File: src/rtl/convertidor_32a8.sv
// convertidor_32a8: serializes 1/2/4-byte words into an LSB-first byte stream
module convertidor_32a8 (
  input  logic        CLK,
  input  logic        ENB,
  input  logic [1:0]  PCLK,
  input  logic [31:0] IN_DATA,
  input  logic        IN_VALID,
  output logic        IN_READY,
  output logic [7:0]  OUT_DATA,
  output logic        OUT_VALID,
  output logic [1:0]  BIT
);
  typedef enum logic {IDLE, SEND} state_t;
  state_t      state_q, state_d;
  logic [31:0] shreg_q, shreg_d;
  logic [2:0]  rem_q, rem_d;
  logic [7:0]  data_q, data_d;
  logic        valid_q, valid_d;
  logic [1:0]  bit_q, bit_d;
  logic        accept;
  logic [2:0]  size;
  assign IN_READY = (state_q == IDLE) | (state_q == SEND & rem_q == 3'd1);
  assign accept   = IN_VALID & IN_READY;
  assign size     = (PCLK == 2'b00) ? 3'd1 : (PCLK == 2'b01) ? 3'd2 : 3'd4;
  // rem_q counts bytes still owed, including the one currently on OUT_DATA
  always_comb begin
    state_d = state_q;
    shreg_d = shreg_q;
    rem_d   = rem_q;
    data_d  = data_q;
    valid_d = valid_q;
    bit_d   = bit_q;
    if (accept) begin
      state_d = SEND;
      data_d  = IN_DATA[7:0];
      shreg_d = {8'h00, IN_DATA[31:8]};
      rem_d   = size;
      bit_d   = 2'd0;
      valid_d = 1'b1;
    end else if (state_q == SEND && rem_q > 3'd1) begin
      data_d  = shreg_q[7:0];
      shreg_d = shreg_q >> 8;
      rem_d   = rem_q - 3'd1;
      bit_d   = bit_q + 2'd1;
    end else begin
      state_d = IDLE;
      shreg_d = 32'h0;
      rem_d   = 3'd0;
      data_d  = 8'h00;
      valid_d = 1'b0;
      bit_d   = 2'd0;
    end
  end
  always_ff @(posedge CLK) begin
    if (!ENB) begin
      state_q <= IDLE;
      shreg_q <= 32'h0;
      rem_q   <= 3'd0;
      data_q  <= 8'h00;
      valid_q <= 1'b0;
      bit_q   <= 2'd0;
    end else begin
      state_q <= state_d;
      shreg_q <= shreg_d;
      rem_q   <= rem_d;
      data_q  <= data_d;
      valid_q <= valid_d;
      bit_q   <= bit_d;
    end
  end
  assign OUT_DATA  = data_q;
  assign OUT_VALID = valid_q;
  assign BIT       = bit_q;
endmodule

File: config.mk
export PLATFORM = asap7
export DESIGN_NAME = convertidor_32a8
export DESIGN_NICKNAME = d
export VERILOG_FILES = /design/src/rtl/convertidor_32a8.sv
export SDC_FILE = /design/constraint.sdc
export NUM_CORES = 1
export LEC_CHECK = 0
export BUFFER_PORTS_ARGS = -buffer_cell BUFx2_ASAP7_75t_R
export CAP_MARGIN = 20
export CORE_MARGIN = 1
export CORE_UTILIZATION = 50
export CORNER = TC
export CTS_CLUSTER_SIZE = 25
export DETAILED_ROUTE_END_ITERATION = 8
export MAX_ROUTING_LAYER = M5
export PLACE_DENSITY_LB_ADDON = 0.15
export SLEW_MARGIN = 20
export SYNTH_ARGS = -nofsm -noshare
export SYNTH_HDL_FRONTEND = slang
export SYNTH_SLANG_ARGS = --single-unit
export TNS_END_PERCENT = 50
File: constraint.sdc
# times in ps, capacitances in fF
create_clock -name CLK -period 240 [get_ports CLK]
set_input_delay 12 -clock CLK [delete_from_list [all_inputs] [get_ports CLK]]
set_output_delay 12 -clock CLK [all_outputs]
set_load 1 [all_outputs]
==> impl_metrics.csv, run 1 <==
group,metric,value,unit
pwr,p_per_area,11700,mW/mm²
clock_network,cts_buffers,5,
worst_setup_path,startpoint_type,"register",
drt,via_count,1640,
layout,multiInputGateArea,5.39,µm²
synth,syn_avg_cell_area,0.144,µm²
min_path,holdPathStages,3,
timing,min_period,231,ps
drt,ant_nets,0,
drt,wirelength,379,µm
floorplanning,die-height,8.19,µm
drt,wl_m2,123,µm
worst_setup_path,crit_fanout,24,
worst_setup_path,critPathRequiredTime,228,ps
timing,final-setup-viol-count,0,
place,placed_area,23.1,µm²
synth,synth_top_area_share,0.579,
layout,finish.instance_area,29.1,µm²
synth,synth_fa_ha_area_frac,0,
pwr,max-vdd-ir-drop,0.00397,V
place,io_buffers,48,
synth,syn_area,19.1,µm²
pwr,leakage,24.9,nW
synth,synth-xor-area-share,0.0168,
synth,netlist_instances,133,
timing,fin_skew,4.67,ps
timing,whs,1.42,ps
drt,drc,0,
timing,tightest_slew,108,ps
synth,yosys.cell_types.count,20,
synth,seq_area_frac_synth,0.579,
synth,synth_comb_area_leader,"compound AO/OA/AOI/OAI gates",
floorplanning,ios,49,
floorplanning,initial_core_util,0.524,
status,status,"completed",
worst_setup_path,r2r-start,"rem_q[1]",
place,hpwlAfterDp,228,µm
layout,syn_to_final_growth,52.0,%
drt,drt-wirelength-per-cell,1.27,µm
synth,synth_area_leaders,"DFFHQNx1 58%, AO32x1 12%, INVx1 8.5%",
global_route,track_usage,0.0971,
timing,fmax,4330,MHz
clock_network,cts_tree,"built",
synth,ys_ff_latch,38,
drt,m3_wirelength,191,µm
floorplanning,die_w,8.19,µm
clock_network,clk_pin_slew,32,ps
worst_setup_path,end_kind,"output pin",
clock_network,clock-sinks,38,
floorplanning,rows,22,
layout,nFillCells,165,
timing,timing.setup.tns,0,ps
worst_setup_path,criticalPathCategory,"reg -> out",
timing,fin_crit_sh,0.962,
clock_network,cts_buffer_depth,2,
floorplanning,core-area,36.6,µm²
worst_setup_path,r2r.worst_path.cells,3,
global_route,grt_pass1_wl,650,µm
global_route,grt_max_degree,35,
global_route,grt_pass1_vias,1599,
synth,synth_simple_gate_area_frac,0.0830,
worst_setup_path,rrSetupSlack,21,ps
min_path,min_from,"ENB",
drt,via_per_inst,5.48,
timing,slew-limit-headroom,0.662,
timing,grt_setup_unrepaired,"no",
worst_setup_path,arrival,219,ps
clock_network,htreeDepth,2,
drt,dr.pass1.iters,4,
layout,fin_nets,291,
synth,syn_nets,170,
clock_network,clock_latency,51,ps
timing,slew_viol_final,0,
place,gp_congestion,0.525,
layout,drive_above_1_share,0.573,
drt,drtIter0Drc,35,
flow_run,maxCapViolCount,0,
timing,timing.final.hold_violations,0,
synth,ys_warn_count,1,
floorplanning,die_area,67.0,µm²
layout,antenna_cells,0,
worst_setup_path,r2r_end,"shreg_q[5]",
min_path,worst_hold_path.endpoint,"rem_q[1]",
layout,regArea,11.1,µm²
synth,yosysTopAreaCell,"DFFHQNx1",
clock_network,cts_root_buf,"BUFx2",
drt,wl_m4,39,µm
min_path,worst_hold_path_type,"in -> reg",
global_route,overflow,0,
pwr,finalPower,0.342,mW
synth,synth_compound_area_frac,0.182,
-- flip-flops by register name, summed over array words and instances, names as in the netlist --
| register | flops |
|---|---|
| OUT_VALID | 1 |
| rem_q | 3 |
| BIT | 2 |
| shreg_q | 24 |
| OUT_DATA | 8 |
-- worst max path at each step --
| stage | start | endpoint | slack (ps) | cells after the start |
|---|---|---|---|---|
| after floorplan | rem_q[1] | shreg_q[1] | 42 | 5 |
| after global placement | rem_q[1] | shreg_q[5] | 26 | 3 |
| after detailed placement | rem_q[1] | shreg_q[5] | 24 | 3 |
| after CTS | rem_q[1] | IN_READY | 2 | 4 |
| after global routing | rem_q[1] | IN_READY | 0.3 | 4 |
| final | rem_q[1] | IN_READY | 9 | 4 |
-- synth_stat cells --
cell	instances
AND2x2	3
AND3x1	9
AND3x2	1
AND4x1	2
AO21x1	1
AO22x2	2
AO32x1	20
AO32x2	5
BUFx12f	1
BUFx2	6
BUFx4f	1
BUFx6f	1
DFFHQNx1	38
INVx1	37
INVx4	1
NAND2x1	1
NAND2x2	1
OAI21x1	1
XNOR2x2	1
XOR2x2	1
-- cell type report --
cell class | count | share of cell area
flip-flops and latches | 38 | 0.381
repair buffers | 123 | 0.311
well taps | 44 | 0.0441
inverters | 38 | 0.0586
multi-input cells | 48 | 0.185
clock inverters | 1 | 0.00251
clock buffers | 7 | 0.0175
-- routing by layer --
metal	global-route usage	share of wire	vias to the layer above
M1	-	-	688
M2	0.139	0.32	824
M3	0.155	0.50	98
M4	0.0362	0.10	30
M5	0.0348	0.066	0
M6	-	0	0
M7	-	0	-
-- metrics by stage --
stage | cells | worst slack [ps] | util
after floorplan | 133 | 42.0 | -
after CTS | 296 | 2.02 | 0.788
after global placement | 218 | 26.5 | 0.633
after global routing | 299 | 0.312 | 0.796
final | 299 | 9.18 | 0.796
after detailed placement | 218 | 23.5 | 0.633
-- power by group --
group          switching (mW)  total, mW  internal (mW)
sequential            0.00301      0.198          0.195
clock                  0.0585     0.0896         0.0311
combinational          0.0201     0.0540         0.0339
-- critical path: stages (launching register included) --
cell and delay [ps]:
DFFHQNx1 71, NAND2x2 14, OAI21x1 17, BUFx4f 34, BUFx2 27
-- repair_timing --
item,in CTS,in global routing
endpoints found under the setup margin,0,1
hold buffers,70,1
setup buffers,0,2
hold endpoints to repair,35,1
gates resized for setup,0,1
-- layout by cell type (no fill, tap or decap) --
master,count
OAI21x1,1
NAND2x2,1
XNOR2x2,1
AO32x1,20
BUFx4f,1
AO32x2,5
INVx4,1
AND3x2,1
AND4x1,2
DFFHQNx1,38
INVx1,37
AO22x2,2
NAND2x1,1
AO21x1,1
AND2x2,3
BUFx3,3
INVx3,1
AND3x1,9
XOR2x2,1
BUFx2,126
-- kinds of logic after synthesis --
logic type                after synthesis
and+or+nand+nor                        17
buffers and inverters                  47
xor gates and xnor gates                2
AOI/OAI and AO/OA                      29
DFF                                    38
(Power assumes the default switching activity.)
==> run 2: changes to the inputs <==
--- a/config.mk
+++ b/config.mk
@@ -12,3 +12,3 @@
 export CORNER = TC
-export CTS_CLUSTER_SIZE = 25
+export CTS_CLUSTER_SIZE = 30
 export DETAILED_ROUTE_END_ITERATION = 8
==> constraint.sdc (replaced) <==
# times in ps, capacitances in fF
create_clock -name CLK -period 240 [get_ports CLK]
set_input_delay 60 -clock CLK [delete_from_list [all_inputs] [get_ports CLK]]
set_output_delay 60 -clock CLK [all_outputs]
set_load 1 [all_outputs]
==> run 2 against run 1 <==
- critical endpoint unchanged
- total power down 5.5%
- die area unchanged
- largest cell class unchanged
- register-to-register slack gained 6 ps
- sequential cell count did not move
- count of clock-buffer cells in the layout unchanged
- sequential share of layout area increased by 8.3 points
- combinational power shrank 35%
- highest routed layer unchanged
- largest power group unchanged
- worst hold slack improved by 15 ps
- final cell count is 24% lower
- non-clock buffer count down 71
==> impl_metrics.csv, run 2 (synthesis results as in run 1) <==
group,metric,value,unit
clock_network,clk_pin_slew,35,ps
floorplanning,die_area,67.0,µm²
layout,mostFrequentLayoutCells,"54 x BUFx2, 38 x DFFHQNx1, 37 x INVx1, 20 x AO32x1, 9 x AND3x1",
place,io_buffers,48,
clock_network,cts_buffers,5,
drt,wl_m4,29,µm
clock_network,clock_latency,52,ps
layout,layout_commonest_cell,"BUFx2",
timing,timing.setup.tns,0,ps
worst_setup_path,r2r.worst_path.cells,3,
worst_setup_path,arrival,176,ps
worst_setup_path,r2r-start,"rem_q[1]",
place,gp_congestion,0.519,
flow_run,maxCapViolCount,0,
pwr,leakage,19.9,nW
timing,fin_crit_sh,0.983,
drt,drc,0,
layout,drive_above_1_share,0.408,
floorplanning,core-area,36.6,µm²
place,dp_cells,218,
drt,m3_wirelength,139,µm
layout,syn_to_final_growth,24.9,%
floorplanning,initial_core_util,0.524,
worst_setup_path,cp_top_family,"flip-flops",
timing,slew-limit-headroom,0.677,
global_route,track_usage,0.0801,
drt,via_per_inst,5.81,
worst_setup_path,cp.buffers_inverters,1,
timing,grt_setup_unrepaired,"yes",
global_route,grt_max_degree,35,
worst_setup_path,crit_fanout,3,
place,hpwlAfterDp,227,µm
layout,nFillCells,198,
worst_setup_path,end_kind,"output pin",
worst_setup_path,r2r_end,"shreg_q[4]",
worst_setup_path,startpoint,"rem_q[1]",
layout,antenna_cells,0,
clock_network,htreeDepth,2,
drt,wirelength,314,µm
pwr,max-vdd-ir-drop,0.00426,V
timing,slew_viol_final,0,
worst_setup_path,rrSetupSlack,27,ps
worst_setup_path,endpoint,"IN_READY",
floorplanning,rows,22,
layout,largest_reg_flops,24,
floorplanning,die-height,8.19,µm
drt,drtIter0Drc,30,
timing,tightest_slew,103,ps
timing,final-setup-viol-count,0,
layout,final_core_util,0.654,
worst_setup_path,critPathRequiredTime,180,ps
clock_network,cts.hold.buffers_added,0,
clock_network,cts_root_buf,"BUFx2",
layout,regMostFlops,"shreg_q",
layout,layout.cells.non_filler,228,
min_path,worst_hold_path_type,"in -> reg",
floorplanning,die_w,8.19,µm
global_route,grt_pass1_vias,1232,
timing,whs,16.7,ps
worst_setup_path,startpoint_type,"register",
timing,fin_skew,5.07,ps
worst_setup_path,worstPathCellList,"NAND2x2, OAI21x1, BUFx3",
global_route,overflow,0,
clock_network,cts_buffer_depth,2,
timing,min_period,236,ps
clock_network,cts_tree,"built",
drt,dr.pass1.iters,3,
worst_setup_path,criticalPathCategory,"reg -> out",
worst_setup_path,slowest_stage,"DFFHQNx1",
drt,via_count,1325,
timing,fmax,4240,MHz
timing,timing.final.hold_violations,0,
worst_setup_path,cpPeakStageDelay,68,ps
drt,ant_nets,0,
drt,wl_m2,122,µm
pwr,p_per_area,13500,mW/mm²
layout,fin_nets,220,
floorplanning,ios,49,
worst_setup_path,cp_num_cells,3,
status,status,"completed",
drt,drt-wirelength-per-cell,1.38,µm
clock_network,clock-sinks,38,
global_route,grt_pass1_wl,519,µm
[run 2: changes by cell type in the layout (fill, tap and decap cells not counted), sizes merged]
| cell | delta |
|---|---|
| BUF | -71 |
[run 2: how the worst min path moves through the flow]
stage | from | end | slack (ps) | cells past startpoint
final | IN_DATA[26] | shreg_q[18] | 17 | 2
after global routing | IN_DATA[25] | shreg_q[17] | 13 | 2
after CTS | IN_DATA[25] | shreg_q[17] | 16 | 2
after detailed placement | shreg_q[4] | OUT_DATA[4] | 60 | 2
after global placement | shreg_q[22] | shreg_q[14] | 60 | 2
after floorplan | shreg_q[18] | shreg_q[10] | 60 | 2
[run 2: cell type report]
| class | count | area (µm²) | area share |
|---|---|---|---|
| sequential | 38 | 11.1 | 0.463 |
| multi-input combinational | 48 | 5.39 | 0.226 |
| timing repair buffer | 52 | 3.86 | 0.162 |
| inverter | 38 | 1.71 | 0.0713 |
| tap | 44 | 1.28 | 0.0537 |
| clock buffer | 7 | 0.510 | 0.0213 |
| clock inverter | 1 | 0.0729 | 0.00305 |
[run 2: power by group]
part,switching (mW),leakage (nW),total (mW),internal (mW)
combinational,0.0155,10.9,0.0350,0.0194
sequential,0.00281,8.47,0.198,0.195
clock,0.0590,0.554,0.0901,0.0311
total,0.0773,19.9,0.323,0.245
[run 2: stage by stage]
step | area (µm²) | setup slack [ps] | power [mW]
after detailed placement | 23.1 | 22.1 | 0.240
after global placement | 23.1 | 25.9 | 0.240
after floorplan | 19.1 | 40.6 | 0.226
after global routing | 23.9 | -5.28 | 0.331
final | 23.9 | 3.98 | 0.323
after CTS | 23.9 | 2.41 | 0.324
[run 2: what timing repair did]
item                                    4_1_cts  5_1_grt
endpoints found under the setup margin        1        1
setup buffers                                 2        0
gates cloned                                  0        0
gates resized for setup                       0        1
pin swaps                                     0        1
[run 2: per-layer routing]
metal  part of all wire  up-vias  global-route usage
M1                    -      546                   -
M2                 0.39      667               0.131
M3                 0.44       82               0.109
M4                0.092       30              0.0295
M5                0.073        0              0.0361
M6                    0        0                   -
M7                    0        -                   -
==> run 3: changes to the inputs <==
Settings changed: CORE_MARGIN 1 to 1.2, CORE_UTILIZATION 50 to 52, CTS_BUF_LIST set to BUFx8_ASAP7_75t_R, PLACE_DENSITY_LB_ADDON 0.15 to 0.12.
==> run 3 against run 2 <==
- critical path depth did not move
- first-iteration DRC count rose by 47%
- utilization rose by 6.1 points
- largest power group unchanged
==> impl_metrics.csv, run 3 (synthesis results as in run 1) <==
group,metric,value,unit
clock_network,clock-sinks,38,
floorplanning,die-height,8.47,µm
clock_network,htreeDepth,2,
status,status,"completed",
place,dp_cells,215,
worst_setup_path,crit_fanout,3,
layout,syn_to_final_growth,27.0,%
drt,wirelength,327,µm
timing,timing.setup.tns,0,ps
layout,final_core_util,0.715,
clock_network,cts.hold.buffers_added,0,
layout,drive_above_1_share,0.396,
drt,wl_m4,42,µm
worst_setup_path,worstPathCellList,"NAND2x2, OAI21x1, BUFx3",
worst_setup_path,slowest_stage,"DFFHQNx1",
place,hpwlAfterDp,236,µm
floorplanning,ios,49,
worst_setup_path,r2r.worst_path.cells,3,
worst_setup_path,r2r-start,"rem_q[1]",
timing,slew_viol_final,0,
drt,dr.pass1.iters,4,
layout,nFillCells,183,
pwr,p_int,0.303,mW
clock_network,cts_buffer_depth,2,
drt,ant_nets,0,
flow_run,maxCapViolCount,0,
timing,final-setup-viol-count,0,
drt,drt-wirelength-per-cell,1.46,µm
worst_setup_path,cpPeakStageDelay,67,ps
pwr,p_per_area,15700,mW/mm²
place,gp_congestion,0.549,
timing,min_period,233,ps
clock_network,cts_tree,"built",
worst_setup_path,criticalPathCategory,"reg -> out",
floorplanning,rows,21,
pwr,p_sw,0.0796,mW
clock_network,clock_latency,47,ps
layout,antenna_cells,0,
clock_network,cts_root_buf,"BUFx8",
floorplanning,die_area,71.7,µm²
min_path,worst_hold_path.endpoint,"shreg_q[19]",
global_route,track_usage,0.0794,
min_path,worst_hold_path_type,"in -> reg",
drt,drc,0,
global_route,grt_pass1_wl,534,µm
pwr,max-vdd-ir-drop,0.00544,V
layout,fin_nets,218,
clock_network,cts_buffers,5,
worst_setup_path,arrival,173,ps
worst_setup_path,critPathRequiredTime,180,ps
timing,tightest_slew,109,ps
pwr,finalPower,0.383,mW
timing,fin_crit_sh,0.972,
worst_setup_path,startpoint_type,"register",
timing,fmax,4290,MHz
layout,multiInputGateArea,5.39,µm²
drt,wl_m2,116,µm
worst_setup_path,r2r_end,"shreg_q[1]",
timing,timing.final.hold_violations,0,
layout,mostFrequentLayoutCells,"47 x BUFx2, 38 x DFFHQNx1, 38 x INVx1, 20 x AO32x1, 9 x AND3x1",
global_route,grt_max_degree,37,
worst_setup_path,end_kind,"output pin",
place,io_buffers,48,
pwr,seqPwrFrac,0.524,
global_route,grt_pass1_vias,1247,
pwr,leakage,20.7,nW
timing,slew-limit-headroom,0.660,
pwr,swShare,0.208,
layout,regArea,11.1,µm²
pwr,comb_power_share,0.090,
drt,m3_wirelength,144,µm
layout,regMostFlops,"shreg_q",
pwr,clock_power_share,0.386,
min_path,holdPathStages,2,
worst_setup_path,rrSetupSlack,29,ps
floorplanning,initial_core_util,0.563,
min_path,min_from,"IN_DATA[27]",
layout,layout.cells.non_filler,224,
timing,whs,27.6,ps
clock_network,clk_pin_slew,15,ps
timing,grt_setup_unrepaired,"no",
global_route,overflow,0,
floorplanning,core-area,34.0,µm²
timing,fin_skew,2.16,ps
drt,via_per_inst,5.82,
drt,drtIter0Drc,44,
drt,via_count,1303,
floorplanning,die_w,8.47,µm
layout,largest_reg_flops,24,
layout,layout_commonest_cell,"BUFx2",
## run 3: repair_timing
item                       4_1_cts  5_1_grt
resized for setup                0        1
setup endpoints to repair        0        1
setup buffers                    0        1
## run 3: area by class of cell
cell class	instances	share of cell area
Tap cell	42	0.0504
Clock buffer	6	0.0432
Inverter	38	0.0702
Timing Repair Buffer	50	0.154
Multi-Input combinational cell	48	0.222
Sequential cell	38	0.456
Clock inverter	2	0.00420
## run 3: metrics by stage
stage | setup WS, ps | cell area (µm²)
after floorplan | 40.6 | 19.1
after global placement | 27.0 | 23.1
after detailed placement | 22.7 | 23.1
after CTS | 1.20 | 24.2
after global routing | 0.401 | 24.3
final | 6.68 | 24.3
## run 3: worst max-delay path by stage
stage              from    endpoint  cells after the start
2_1_floorplan  rem_q[1]    IN_READY                      3
3_3_place_gp   rem_q[1]  shreg_q[5]                      3
3_5_place_dp   rem_q[1]  shreg_q[2]                      3
4_1_cts        rem_q[1]    IN_READY                      3
5_1_grt        rem_q[1]    IN_READY                      3
6_report       rem_q[1]    IN_READY                      3
## run 3: worst max-delay path, delay by kind of cell (launching register included)
family	cells	cell delay [ps]
simple gates	1	15
flops	1	67
buf+inv	1	24
compound gates	1	20
## run 3: per-layer routing
| metal | track usage | up-vias | part of all wire |
|---|---|---|---|
| M7 | - | - | 0 |
| M6 | - | 0 | 0 |
| M5 | 0.0317 | 0 | 0.070 |
| M4 | 0.0435 | 28 | 0.13 |
| M3 | 0.106 | 79 | 0.44 |
| M2 | 0.121 | 654 | 0.35 |
| M1 | - | 542 | - |
## run 3: power by group through the flow
stage                     clock (mW)  combinational (mW)  sequential, mW
after CTS                      0.149              0.0340           0.201
after global placement             0              0.0332           0.206
after detailed placement           0              0.0339           0.206
after global routing           0.156              0.0364           0.201
after floorplan                    0              0.0203           0.206
final                          0.148              0.0343           0.201
